===== src/rtl/clock_mode_controller_pkg.sv =====
// Shared encodings and defaults for the stopwatch/watch mode controller.
package clock_mode_pkg;

  typedef enum logic [1:0] {
    S_STOP  = 2'd0,
    S_RUN   = 2'd1,
    S_CLEAR = 2'd2
  } sw_state_e;

  typedef enum logic {
    W_NORMAL = 1'b0,
    W_EDIT   = 1'b1
  } wc_state_e;

  localparam int unsigned EDIT_TIMEOUT_S_DEFAULT = 10;

endpackage


===== src/rtl/clock_mode_controller_edit_timeout_counter.sv =====
// Saturating seconds counter that flags when watch edit mode has been idle too long.
module edit_timeout_counter
  import clock_mode_pkg::*;
#(
  parameter int unsigned EDIT_TIMEOUT_S = EDIT_TIMEOUT_S_DEFAULT
) (
  input  logic clk,
  input  logic reset,
  input  logic clear,
  input  logic enable,
  input  logic tick,
  output logic expired
);

  logic [7:0] count_q;
  logic [7:0] count_d;

  // Clear beats tick; dropping enable parks the count at zero.
  always_comb begin
    count_d = count_q;
    if (!enable || clear) begin
      count_d = 8'd0;
    end else if (tick && (count_q != 8'hFF)) begin
      count_d = count_q + 8'd1;
    end
  end

  always_ff @(posedge clk or posedge reset) begin
    if (reset) begin
      count_q <= 8'd0;
    end else begin
      count_q <= count_d;
    end
  end

  assign expired = (count_q == 8'(EDIT_TIMEOUT_S));

endmodule


===== src/rtl/clock_mode_controller.sv =====
// Stopwatch run/stop/clear FSM and watch time-edit FSM driven by debounced button pulses.
module clock_mode_controller
  import clock_mode_pkg::*;
#(
  parameter int unsigned EDIT_TIMEOUT_S = EDIT_TIMEOUT_S_DEFAULT
) (
  input  logic       clk,
  input  logic       reset,
  input  logic       sw_mode,
  input  logic       tick_1hz,
  input  logic       btn_run,
  input  logic       btn_clear,
  input  logic       btn_sec,
  input  logic       btn_min,
  input  logic       btn_hour,
  output logic       sw_run,
  output logic       sw_clear,
  output logic       wc_edit,
  output logic       wc_inc_min,
  output logic       wc_inc_hour,
  output logic       wc_zero_sec,
  output logic [3:0] led_state
);

  logic      sync1_q;
  logic      mode_s;
  sw_state_e sw_state_q;
  wc_state_e wc_state_q;
  logic      sw_run_q, sw_clear_q;
  logic      wc_edit_q, wc_inc_min_q, wc_inc_hour_q, wc_zero_sec_q;
  logic [1:0] led_sw_q, led_wc_q;

  always_ff @(posedge clk or posedge reset) begin
    if (reset) begin
      sync1_q <= 1'b0;
      mode_s  <= 1'b0;
    end else begin
      sync1_q <= sw_mode;
      mode_s  <= sync1_q;
    end
  end

  logic run_acc, clr_acc, sec_acc, min_acc, hour_acc, edit_btn;
  assign run_acc  = btn_run   & ~mode_s;
  assign clr_acc  = btn_clear & ~mode_s;
  assign sec_acc  = btn_sec   &  mode_s;
  assign min_acc  = btn_min   &  mode_s;
  assign hour_acc = btn_hour  &  mode_s;
  assign edit_btn = sec_acc | min_acc | hour_acc;

  logic in_edit, edit_enter, edit_exit, expired, timer_clear, timer_enable;
  assign in_edit    = (wc_state_q == W_EDIT);
  assign edit_enter = ~in_edit & sec_acc;
  // A button press in the same cycle as expiry keeps edit mode alive.
  assign edit_exit  = in_edit & (~mode_s | sec_acc | (expired & ~edit_btn));
  assign timer_clear  = edit_enter | (in_edit & edit_btn);
  assign timer_enable = edit_enter | (in_edit & ~edit_exit);

  edit_timeout_counter #(
    .EDIT_TIMEOUT_S(EDIT_TIMEOUT_S)
  ) u_timeout (
    .clk    (clk),
    .reset  (reset),
    .clear  (timer_clear),
    .enable (timer_enable),
    .tick   (tick_1hz),
    .expired(expired)
  );

  always_ff @(posedge clk or posedge reset) begin
    if (reset) begin
      sw_state_q <= S_STOP;
      sw_run_q   <= 1'b0;
      sw_clear_q <= 1'b0;
      led_sw_q   <= 2'b10;
    end else begin
      sw_clear_q <= 1'b0;
      case (sw_state_q)
        S_STOP: begin
          if (run_acc) begin
            sw_state_q <= S_RUN;
            sw_run_q   <= 1'b1;
            led_sw_q   <= 2'b01;
          end else if (clr_acc) begin
            sw_state_q <= S_CLEAR;
            sw_clear_q <= 1'b1;
          end
        end
        S_RUN: begin
          if (run_acc) begin
            sw_state_q <= S_STOP;
            sw_run_q   <= 1'b0;
            led_sw_q   <= 2'b10;
          end
        end
        default: begin
          sw_state_q <= S_STOP;
          sw_run_q   <= 1'b0;
          led_sw_q   <= 2'b10;
        end
      endcase
    end
  end

  always_ff @(posedge clk or posedge reset) begin
    if (reset) begin
      wc_state_q    <= W_NORMAL;
      wc_edit_q     <= 1'b0;
      wc_inc_min_q  <= 1'b0;
      wc_inc_hour_q <= 1'b0;
      wc_zero_sec_q <= 1'b0;
      led_wc_q      <= 2'b01;
    end else begin
      wc_inc_min_q  <= 1'b0;
      wc_inc_hour_q <= 1'b0;
      wc_zero_sec_q <= 1'b0;
      case (wc_state_q)
        W_NORMAL: begin
          if (sec_acc) begin
            wc_state_q <= W_EDIT;
            wc_edit_q  <= 1'b1;
            led_wc_q   <= 2'b10;
          end
        end
        default: begin
          if (edit_exit) begin
            wc_state_q    <= W_NORMAL;
            wc_edit_q     <= 1'b0;
            led_wc_q      <= 2'b01;
            wc_zero_sec_q <= sec_acc;
          end else begin
            wc_inc_hour_q <= hour_acc;
            wc_inc_min_q  <= min_acc & ~hour_acc;
          end
        end
      endcase
    end
  end

  assign sw_run      = sw_run_q;
  assign sw_clear    = sw_clear_q;
  assign wc_edit     = wc_edit_q;
  assign wc_inc_min  = wc_inc_min_q;
  assign wc_inc_hour = wc_inc_hour_q;
  assign wc_zero_sec = wc_zero_sec_q;
  assign led_state   = {led_wc_q, led_sw_q};

endmodule


===== config.mk =====
export PLATFORM = ihp-sg13g2
export DESIGN_NAME = clock_mode_controller
export DESIGN_NICKNAME = d
export VERILOG_FILES = /design/src/rtl/clock_mode_controller_pkg.sv /design/src/rtl/clock_mode_controller_edit_timeout_counter.sv /design/src/rtl/clock_mode_controller.sv
export SDC_FILE = /design/constraint.sdc
export NUM_CORES = 1
export LEC_CHECK = 0
export ABC_AREA = 1
export BUFFER_PORTS_ARGS = -buffer_cell sg13g2_buf_1
export CORE_MARGIN = 20
export CORE_UTILIZATION = 40
export DETAILED_ROUTE_END_ITERATION = 10
export PLACE_DENSITY = 0.65
export REMOVE_ABC_BUFFERS = 1
export SLEW_MARGIN = 40
export SYNTH_ARGS = -nofsm -noshare
export SYNTH_HDL_FRONTEND = slang
export SYNTH_SLANG_ARGS = --single-unit

===== constraint.sdc =====
create_clock -name clk -period 1.17 [get_ports clk]
set_clock_uncertainty 0.15 [all_clocks]
set_input_delay 0.117 -clock clk [delete_from_list [all_inputs] [get_ports clk]]
set_output_delay 0.117 -clock clk [all_outputs]
set_load 0.005 [all_outputs]

==> run_results.csv, run 1 <==
group,metric,value,unit
final_layout,seqCellArea,0.00104,mm2
logic_synthesis,yosysWarnings,1,
critical_path,critPathMaxStageDelay,0.22,ns
clock_tree,clkLatencyLatePin,0.20,ns
sta,rsz0062_at_grt,"yes",
logic_synthesis,synth_seq_cells,21,
sta,finalSetupTns,0,ns
sta,drv_fanout,0,
logic_synthesis,synth_top_area_cell,"dfrbpq_1",
logic_synthesis,yosysTopAreaCellShare,0.542,
logic_synthesis,synth_xor_area_frac,0.0229,
detailed_routing,totalWireLength,3350,um
critical_path,worstSetupStartpointType,"register",
floorplan,die_h,109,um
sta,slew_viol_final,0,
critical_path,path_max_fanout,6,
status,outcome,"completed",
placement,dp.cells,156,
pwr,power_leakage,136,nW
clock_tree,cts-buffers-inserted,5,
floorplan,boundaryPins,19,
clock_tree,tritoncts,"done",
final_layout,finalNetCount,186,
sta,fin_hold_ws,0.0444,ns
final_layout,layout-drive-gt1-share,0.174,
detailed_routing,drc,0,
pwr,power,1.47,mW
grt,antenna_found_initial,0,
min_path,hold_path.class,"register to register",
floorplan,floorplan.initialDensity,0.430,
sta,fin_crit_sh,0.987,
critical_path,crit_required,1.11,ns
floorplan,die_area,0.0119,mm2
final_layout,multi_input_area,769,um2
clock_tree,clkTransAtPathRegs,0.07,ns
critical_path,critPathKind,"register to register",
logic_synthesis,synth_area,0.00190,mm2
detailed_routing,drt_pass1_iterations,4,
final_layout,fillers,256,
logic_synthesis,synth_compound_area_frac,0.0545,
critical_path,cp_slowest_cell,"dfrbpq_2",
grt,grt_pass1_wl,5150,um
clock_tree,cts_buffer_depth,2,
logic_synthesis,synth_cell_types,20,
final_layout,num_antenna_cells,0,
pwr,peakVddDrop,4.83,mV
logic_synthesis,synth_simple_gate_area_frac,0.315,
detailed_routing,ant_nets,0,
sta,fmax,866,MHz
critical_path,crit_buf_inv,0,
detailed_routing,wire_per_inst,18.8,um
run,max_cap_viol_count,0,
placement,hpwl,2430,um
critical_path,cp_common_cell,"nand2_2",
floorplan,core.rowCount,17,
clock_tree,clockRootBuffer,"buf_2",
logic_synthesis,synth_comb_area_leader,"simple AND/OR/NAND/NOR gates",
sta,worstMarginPinSlew,0.241,ns
pwr,power_density,621,mW/mm2
sta,max_slew_margin,0.904,
grt,grt_max_degree,9,
critical_path,crit_arrival,1.09,ns
final_layout,fin_cells,178,
floorplan,tap_cells,0,
logic_synthesis,syn_inst,128,
grt,grt_util_all_layers,0.0390,
sta,fin_crit,1.16,ns
logic_synthesis,postSynthAreaPerCell,14.8,um2
critical_path,endpoint_kind,"register",
logic_synthesis,synth.mux.area_fraction,0,
detailed_routing,vias,942,
logic_synthesis,seq_area_frac_synth,0.542,
placement,gp_congestion,0.527,
detailed_routing,routed_via_density,5.29,
clock_tree,cts_htree_levels,2,
critical_path,crit_chain,"nand2_2, nor3_2, nand4_1, nand2_2, nand2_2, nand2_1, nand2_1",
clock_tree,cts.sinks,21,
floorplan,coreArea,0.00441,mm2
grt,gr-total-overflow,0,
placement,port-buffer-count,18,
grt,grt_pass1_vias,860,
critical_path,cp_top_family,"simple AND/OR/NAND/NOR gates",
detailed_routing,drt_iter0_markers,44,
final_layout,syn_to_final_growth,25.2,%
sta,setup_viol,0,
logic_synthesis,synth_area_leaders,"dfrbpq_1, nand2_1, nor2_1, inv_1, nand3_1",
sta,hold_viol,0,
floorplan,die_w,109,um
-- cells in the mapped netlist --
library cell,number
nand2b_1,1
nand3_1,11
xnor2_1,3
nand2_2,2
inv_1,19
nor2_2,1
inv_2,1
nand3b_1,1
nand4_1,2
nor4_2,1
nor2_1,20
nor2b_1,1
dfrbpq_1,21
a21oi_1,2
nand2_1,28
buf_1,2
o21ai_1,8
a21o_1,1
nor3_2,2
and2_1,1
-- state kept, by name, summed over array words and instances (netlist names) --
| name | flops |
|---|---|
| u_timeout.count_q | 8 |
| led_sw_q | 2 |
| led_wc_q | 2 |
| sw_state_q | 2 |
| in_edit | 1 |
| mode_s | 1 |
| sw_clear | 1 |
| sync1_q | 1 |
| wc_inc_hour | 1 |
| wc_inc_min | 1 |
| wc_zero_sec | 1 |
-- kinds of logic after synthesis --
kind of cell / after synthesis
buf+inv: 22
flops: 21
xor+xnor: 3
simple gates: 71
compound gates: 11
-- repair_timing --
action,4_1_cts,5_1_grt
endpoints found under the setup margin,0,8
hold endpoints to repair,5,0
resized for setup,0,14
hold buffers,4,0
setup buffers,0,10
-- stage by stage --
step / utilization / setup slack, ns / instance area (um2)
detailed placement: 0.481 / 0.0358 / 2120
floorplan: - / 0.0618 / 1880
finish: 0.539 / 0.0146 / 2380
CTS: 0.510 / 0.0163 / 2250
global route: 0.539 / -0.0344 / 2380
global placement: 0.481 / 0.0340 / 2120
-- layout make-up --
class                   instances  area share
flip-flops and latches         21       0.437
multi-input cells              85       0.324
repair buffers                 44       0.166
inverters                      20      0.0473
clock buffers                   5      0.0191
clock inverters                 3     0.00687
-- power breakdown --
part	internal, mW	switching [mW]
combinational	0.0667	0.0827
sequential	1.06	0.0154
clock	0.0933	0.159
-- layer usage --
| layer | GRT usage | routed length (um) | share of wire | vias up |
|---|---|---|---|---|
| Metal1 | - | - | - | 513 |
| Metal2 | 0.104 | 1870 | 0.56 | 408 |
| Metal3 | 0.0580 | 1360 | 0.41 | 21 |
| Metal4 | 0 | 113 | 0.034 | 0 |
| Metal5 | 0 | 0 | 0 | - |
-- path summary, 6_finish.rpt --
| path | from | endpoint | slack [ns] | depth (start not counted) |
|---|---|---|---|---|
| max in group asynchronous | reset | u_timeout.count_q[5]$_DFFE_PP0P_ | 0.48 | 3 |
| min in group asynchronous | reset | mode_s$_DFF_PP0_ | 0.08 | 2 |
| worst max register to register | u_timeout.count_q[1]$_DFFE_PP0P_ | u_timeout.count_q[2]$_DFFE_PP0P_ | 0.01 | 7 |
| worst min-delay path | sync1_q$_DFF_PP0_ | mode_s$_DFF_PP0_ | 0.04 | 0 |
| worst max-delay path | u_timeout.count_q[1]$_DFFE_PP0P_ | u_timeout.count_q[2]$_DFFE_PP0P_ | 0.01 | 7 |
| worst min register to register | sync1_q$_DFF_PP0_ | mode_s$_DFF_PP0_ | 0.04 | 0 |
-- layout by cell type (no fill, tap or decap), types with 3 or more instances in the layout --
cell | netlist | layout
nand3_1 | 11 | 11
nand2_1 | 28 | 22
buf_2 | 0 | 8
o21ai_1 | 8 | 8
xnor2_1 | 3 | 3
inv_1 | 19 | 21
dlygate4sd3_1 | 0 | 4
dfrbpq_1 | 21 | 15
nand2_2 | 2 | 8
buf_1 | 2 | 35
dfrbpq_2 | 0 | 6
nor2_1 | 20 | 19
No activity file was read; power rests on OpenSTA's default activity.
==> inputs of run 2 (changes only) <==
--- a/config.mk
+++ b/config.mk
@@ -5,12 +5,12 @@
 export SDC_FILE = /design/constraint.sdc
 export NUM_CORES = 1
 export LEC_CHECK = 0
-export ABC_AREA = 1
+export ABC_AREA = 0
 export BUFFER_PORTS_ARGS = -buffer_cell sg13g2_buf_1
 export CORE_MARGIN = 20
 export CORE_UTILIZATION = 40
 export DETAILED_ROUTE_END_ITERATION = 10
-export PLACE_DENSITY = 0.65
+export PLACE_DENSITY = 0.66
 export REMOVE_ABC_BUFFERS = 1
 export SLEW_MARGIN = 40
 export SYNTH_ARGS = -nofsm -noshare
==> run_results.csv, run 2 <==
group,metric,value,unit
critical_path,critPathKind,"input port to register",
logic_synthesis,synth_area_leaders,"dfrbpq_1, a21oi_1, nor3_1, nand2_1, nor2_1",
detailed_routing,ant_nets,0,
detailed_routing,routed_via_density,5.50,
sta,drv_fanout,0,
floorplan,core.rowCount,16,
detailed_routing,wl_metal3,1200,um
sta,fin_crit_sh,0.978,
detailed_routing,vias,748,
final_layout,syn_to_final_growth,19.7,%
clock_tree,cts.sinks,21,
floorplan,die_area,0.0112,mm2
final_layout,fin_area,0.00207,mm2
critical_path,worstSetupStartpointType,"input port",
detailed_routing,maxUsedRoutingLayer,"Metal4",
placement,dpl_cell_area,0.00189,mm2
logic_synthesis,yosysTopAreaCellShare,0.596,
logic_synthesis,yosys-top-cells-count,"dfrbpq_1, a21oi_1, inv_1, nand2_1, nor2_1",
final_layout,num_antenna_cells,0,
sta,slew_viol_final,0,
critical_path,crit_arrival,1.06,ns
clock_tree,clkTransAtPathRegs,0.06,ns
floorplan,floorplan.initialDensity,0.438,
logic_synthesis,synth_seq_cells,21,
sta,worstMarginPinSlew,0.185,ns
critical_path,endpoint_kind,"register",
floorplan,coreArea,0.00395,mm2
grt,gr-total-overflow,0,
logic_synthesis,ys.flop_type,"dfrbpq_1",
logic_synthesis,yosysWarnings,1,
pwr,power_density,669,mW/mm2
final_layout,multi_input_area,630,um2
final_layout,layout-drive-gt1-share,0.0882,
final_layout,finalNetCount,144,
clock_tree,cts-buffers-inserted,5,
floorplan,tap_cells,0,
sta,hold_viol,0,
detailed_routing,totalWireLength,2950,um
grt,antenna_found_initial,0,
detailed_routing,drc,0,
grt,grt_util_all_layers,0.0407,
logic_synthesis,synth_compound_area_frac,0.0903,
logic_synthesis,synth_cell_types,21,
logic_synthesis,seq_area_frac_synth,0.596,
logic_synthesis,synth_area,0.00173,mm2
min_path,hold_path.class,"input port to register",
pwr,power_leakage,128,nW
critical_path,crit_required,1.08,ns
detailed_routing,wire_per_inst,21.7,um
final_layout,mostFrequentLayoutCells,"buf_1, dfrbpq_1, a21oi_1, inv_1",
grt,grt_pass1_vias,750,
logic_synthesis,syn_inst,98,
sta,fmax,874,MHz
logic_synthesis,postSynthAreaPerCell,17.6,um2
detailed_routing,drt_iter0_markers,32,
sta,fin_crit,1.14,ns
final_layout,final_util,0.524,
critical_path,path_max_fanout,8,
final_layout,final_common_cell,"buf_1",
sta,rsz0062_at_grt,"yes",
grt,grt_max_degree,9,
status,outcome,"completed",
logic_synthesis,synth_top_area_cell,"dfrbpq_1",
logic_synthesis,synth_comb_area_leader,"simple AND/OR/NAND/NOR gates",
sta,finalSetupTns,0,ns
floorplan,die_w,106,um
run,max_cap_viol_count,0,
clock_tree,tritoncts,"done",
placement,port-buffer-count,18,
placement,hpwl,2260,um
logic_synthesis,synth_simple_gate_area_frac,0.264,
floorplan,die_h,106,um
logic_synthesis,synthMostInstantiatedCell,"dfrbpq_1",
detailed_routing,metal2Wirelength,1710,um
final_layout,fillers,220,
sta,max_slew_margin,0.926,
logic_synthesis,synth_xor_area_frac,0,
logic_synthesis,synth.mux.area_fraction,0,
sta,setup_viol,0,
detailed_routing,dr_wl_metal4,41,um
final_layout,largest_register_ff_count,8,
clock_tree,clkLatencyLatePin,0.20,ns
clock_tree,cts_htree_levels,2,
pwr,peakVddDrop,4.07,mV
detailed_routing,drt_pass1_iterations,4,
placement,gp_congestion,0.499,
final_layout,seqCellArea,0.00103,mm2
grt,grt_pass1_wl,4670,um
final_layout,regMostFlops,"u_timeout.count_q",
floorplan,boundaryPins,19,
clock_tree,cts_buffer_depth,2,
clock_tree,clockRootBuffer,"buf_2",
-- run 2: path summary, 6_finish.rpt --
path                            cells past startpoint                        startpoint                               end  slack, ns
worst max-delay path                                6                           btn_sec  u_timeout.count_q[4]$_DFFE_PP0P_       0.03
worst min-delay path                                3                          tick_1hz  u_timeout.count_q[1]$_DFFE_PP0P_       0.02
worst max register to register                      5  u_timeout.count_q[1]$_DFFE_PP0P_  u_timeout.count_q[4]$_DFFE_PP0P_       0.09
worst min register to register                      0                 sync1_q$_DFF_PP0_                  mode_s$_DFF_PP0_       0.05
max in group asynchronous                           3                             reset  u_timeout.count_q[2]$_DFFE_PP0P_       0.63
min in group asynchronous                           2                             reset           led_wc_q[1]$_DFFE_PP0P_       0.03
-- run 2: where the power goes --
| part | total [mW] | switching [mW] | internal, mW |
|---|---|---|---|
| Clock | 0.248 | 0.155 | 0.0931 |
| Sequential | 1.03 | 0.0180 | 1.02 |
| Combinational | 0.102 | 0.0505 | 0.0519 |
| Total | 1.38 | 0.224 | 1.16 |
-- run 2: repair_timing --
item / 4_1_cts / 5_1_grt
hold endpoints to repair: 6 / 0
gates resized for setup: 0 / 3
hold buffers: 6 / 0
setup buffers: 0 / 0
endpoints found under the setup margin: 0 / 11
-- run 2: area by class of cell --
cell class	instances	area share
timing repair buffer	34	0.147
multi-input combinational	65	0.304
clock buffer	5	0.0219
sequential	21	0.497
inverter	8	0.0211
clock inverter	3	0.00789
-- run 2: kinds of logic after synthesis --
| kind of cell | after synthesis |
|---|---|
| buf+inv | 12 |
| simple gates | 49 |
| compound gates | 16 |
| flops | 21 |
-- run 2: layer usage --
metal	vias up	GRT usage
Metal2	317	0.114
Metal5	-	0
Metal1	420	-
Metal4	0	0
Metal3	11	0.0562
-- run 2: stage by stage --
step | cells | power, mW | setup slack (ns) | hold slack, ns
floorplan | 94 | 1.09 | 0.0824 | -0.000770
global placement | 122 | 1.14 | 0.100 | 0.0341
detailed placement | 122 | 1.14 | 0.0596 | 0.0348
CTS | 136 | 1.39 | 0.00633 | 0.0177
global route | 136 | 1.43 | -0.0152 | 0.0384
finish | 136 | 1.38 | 0.0260 | 0.0191
-- run 2: critical path, cell delays in order --
cell and delay (ns):
dlygate4sd3_1 0.36, buf_1 0.08, nor2b_1 0.08, nand3_1 0.09, or2_2 0.20, nor3_1 0.13
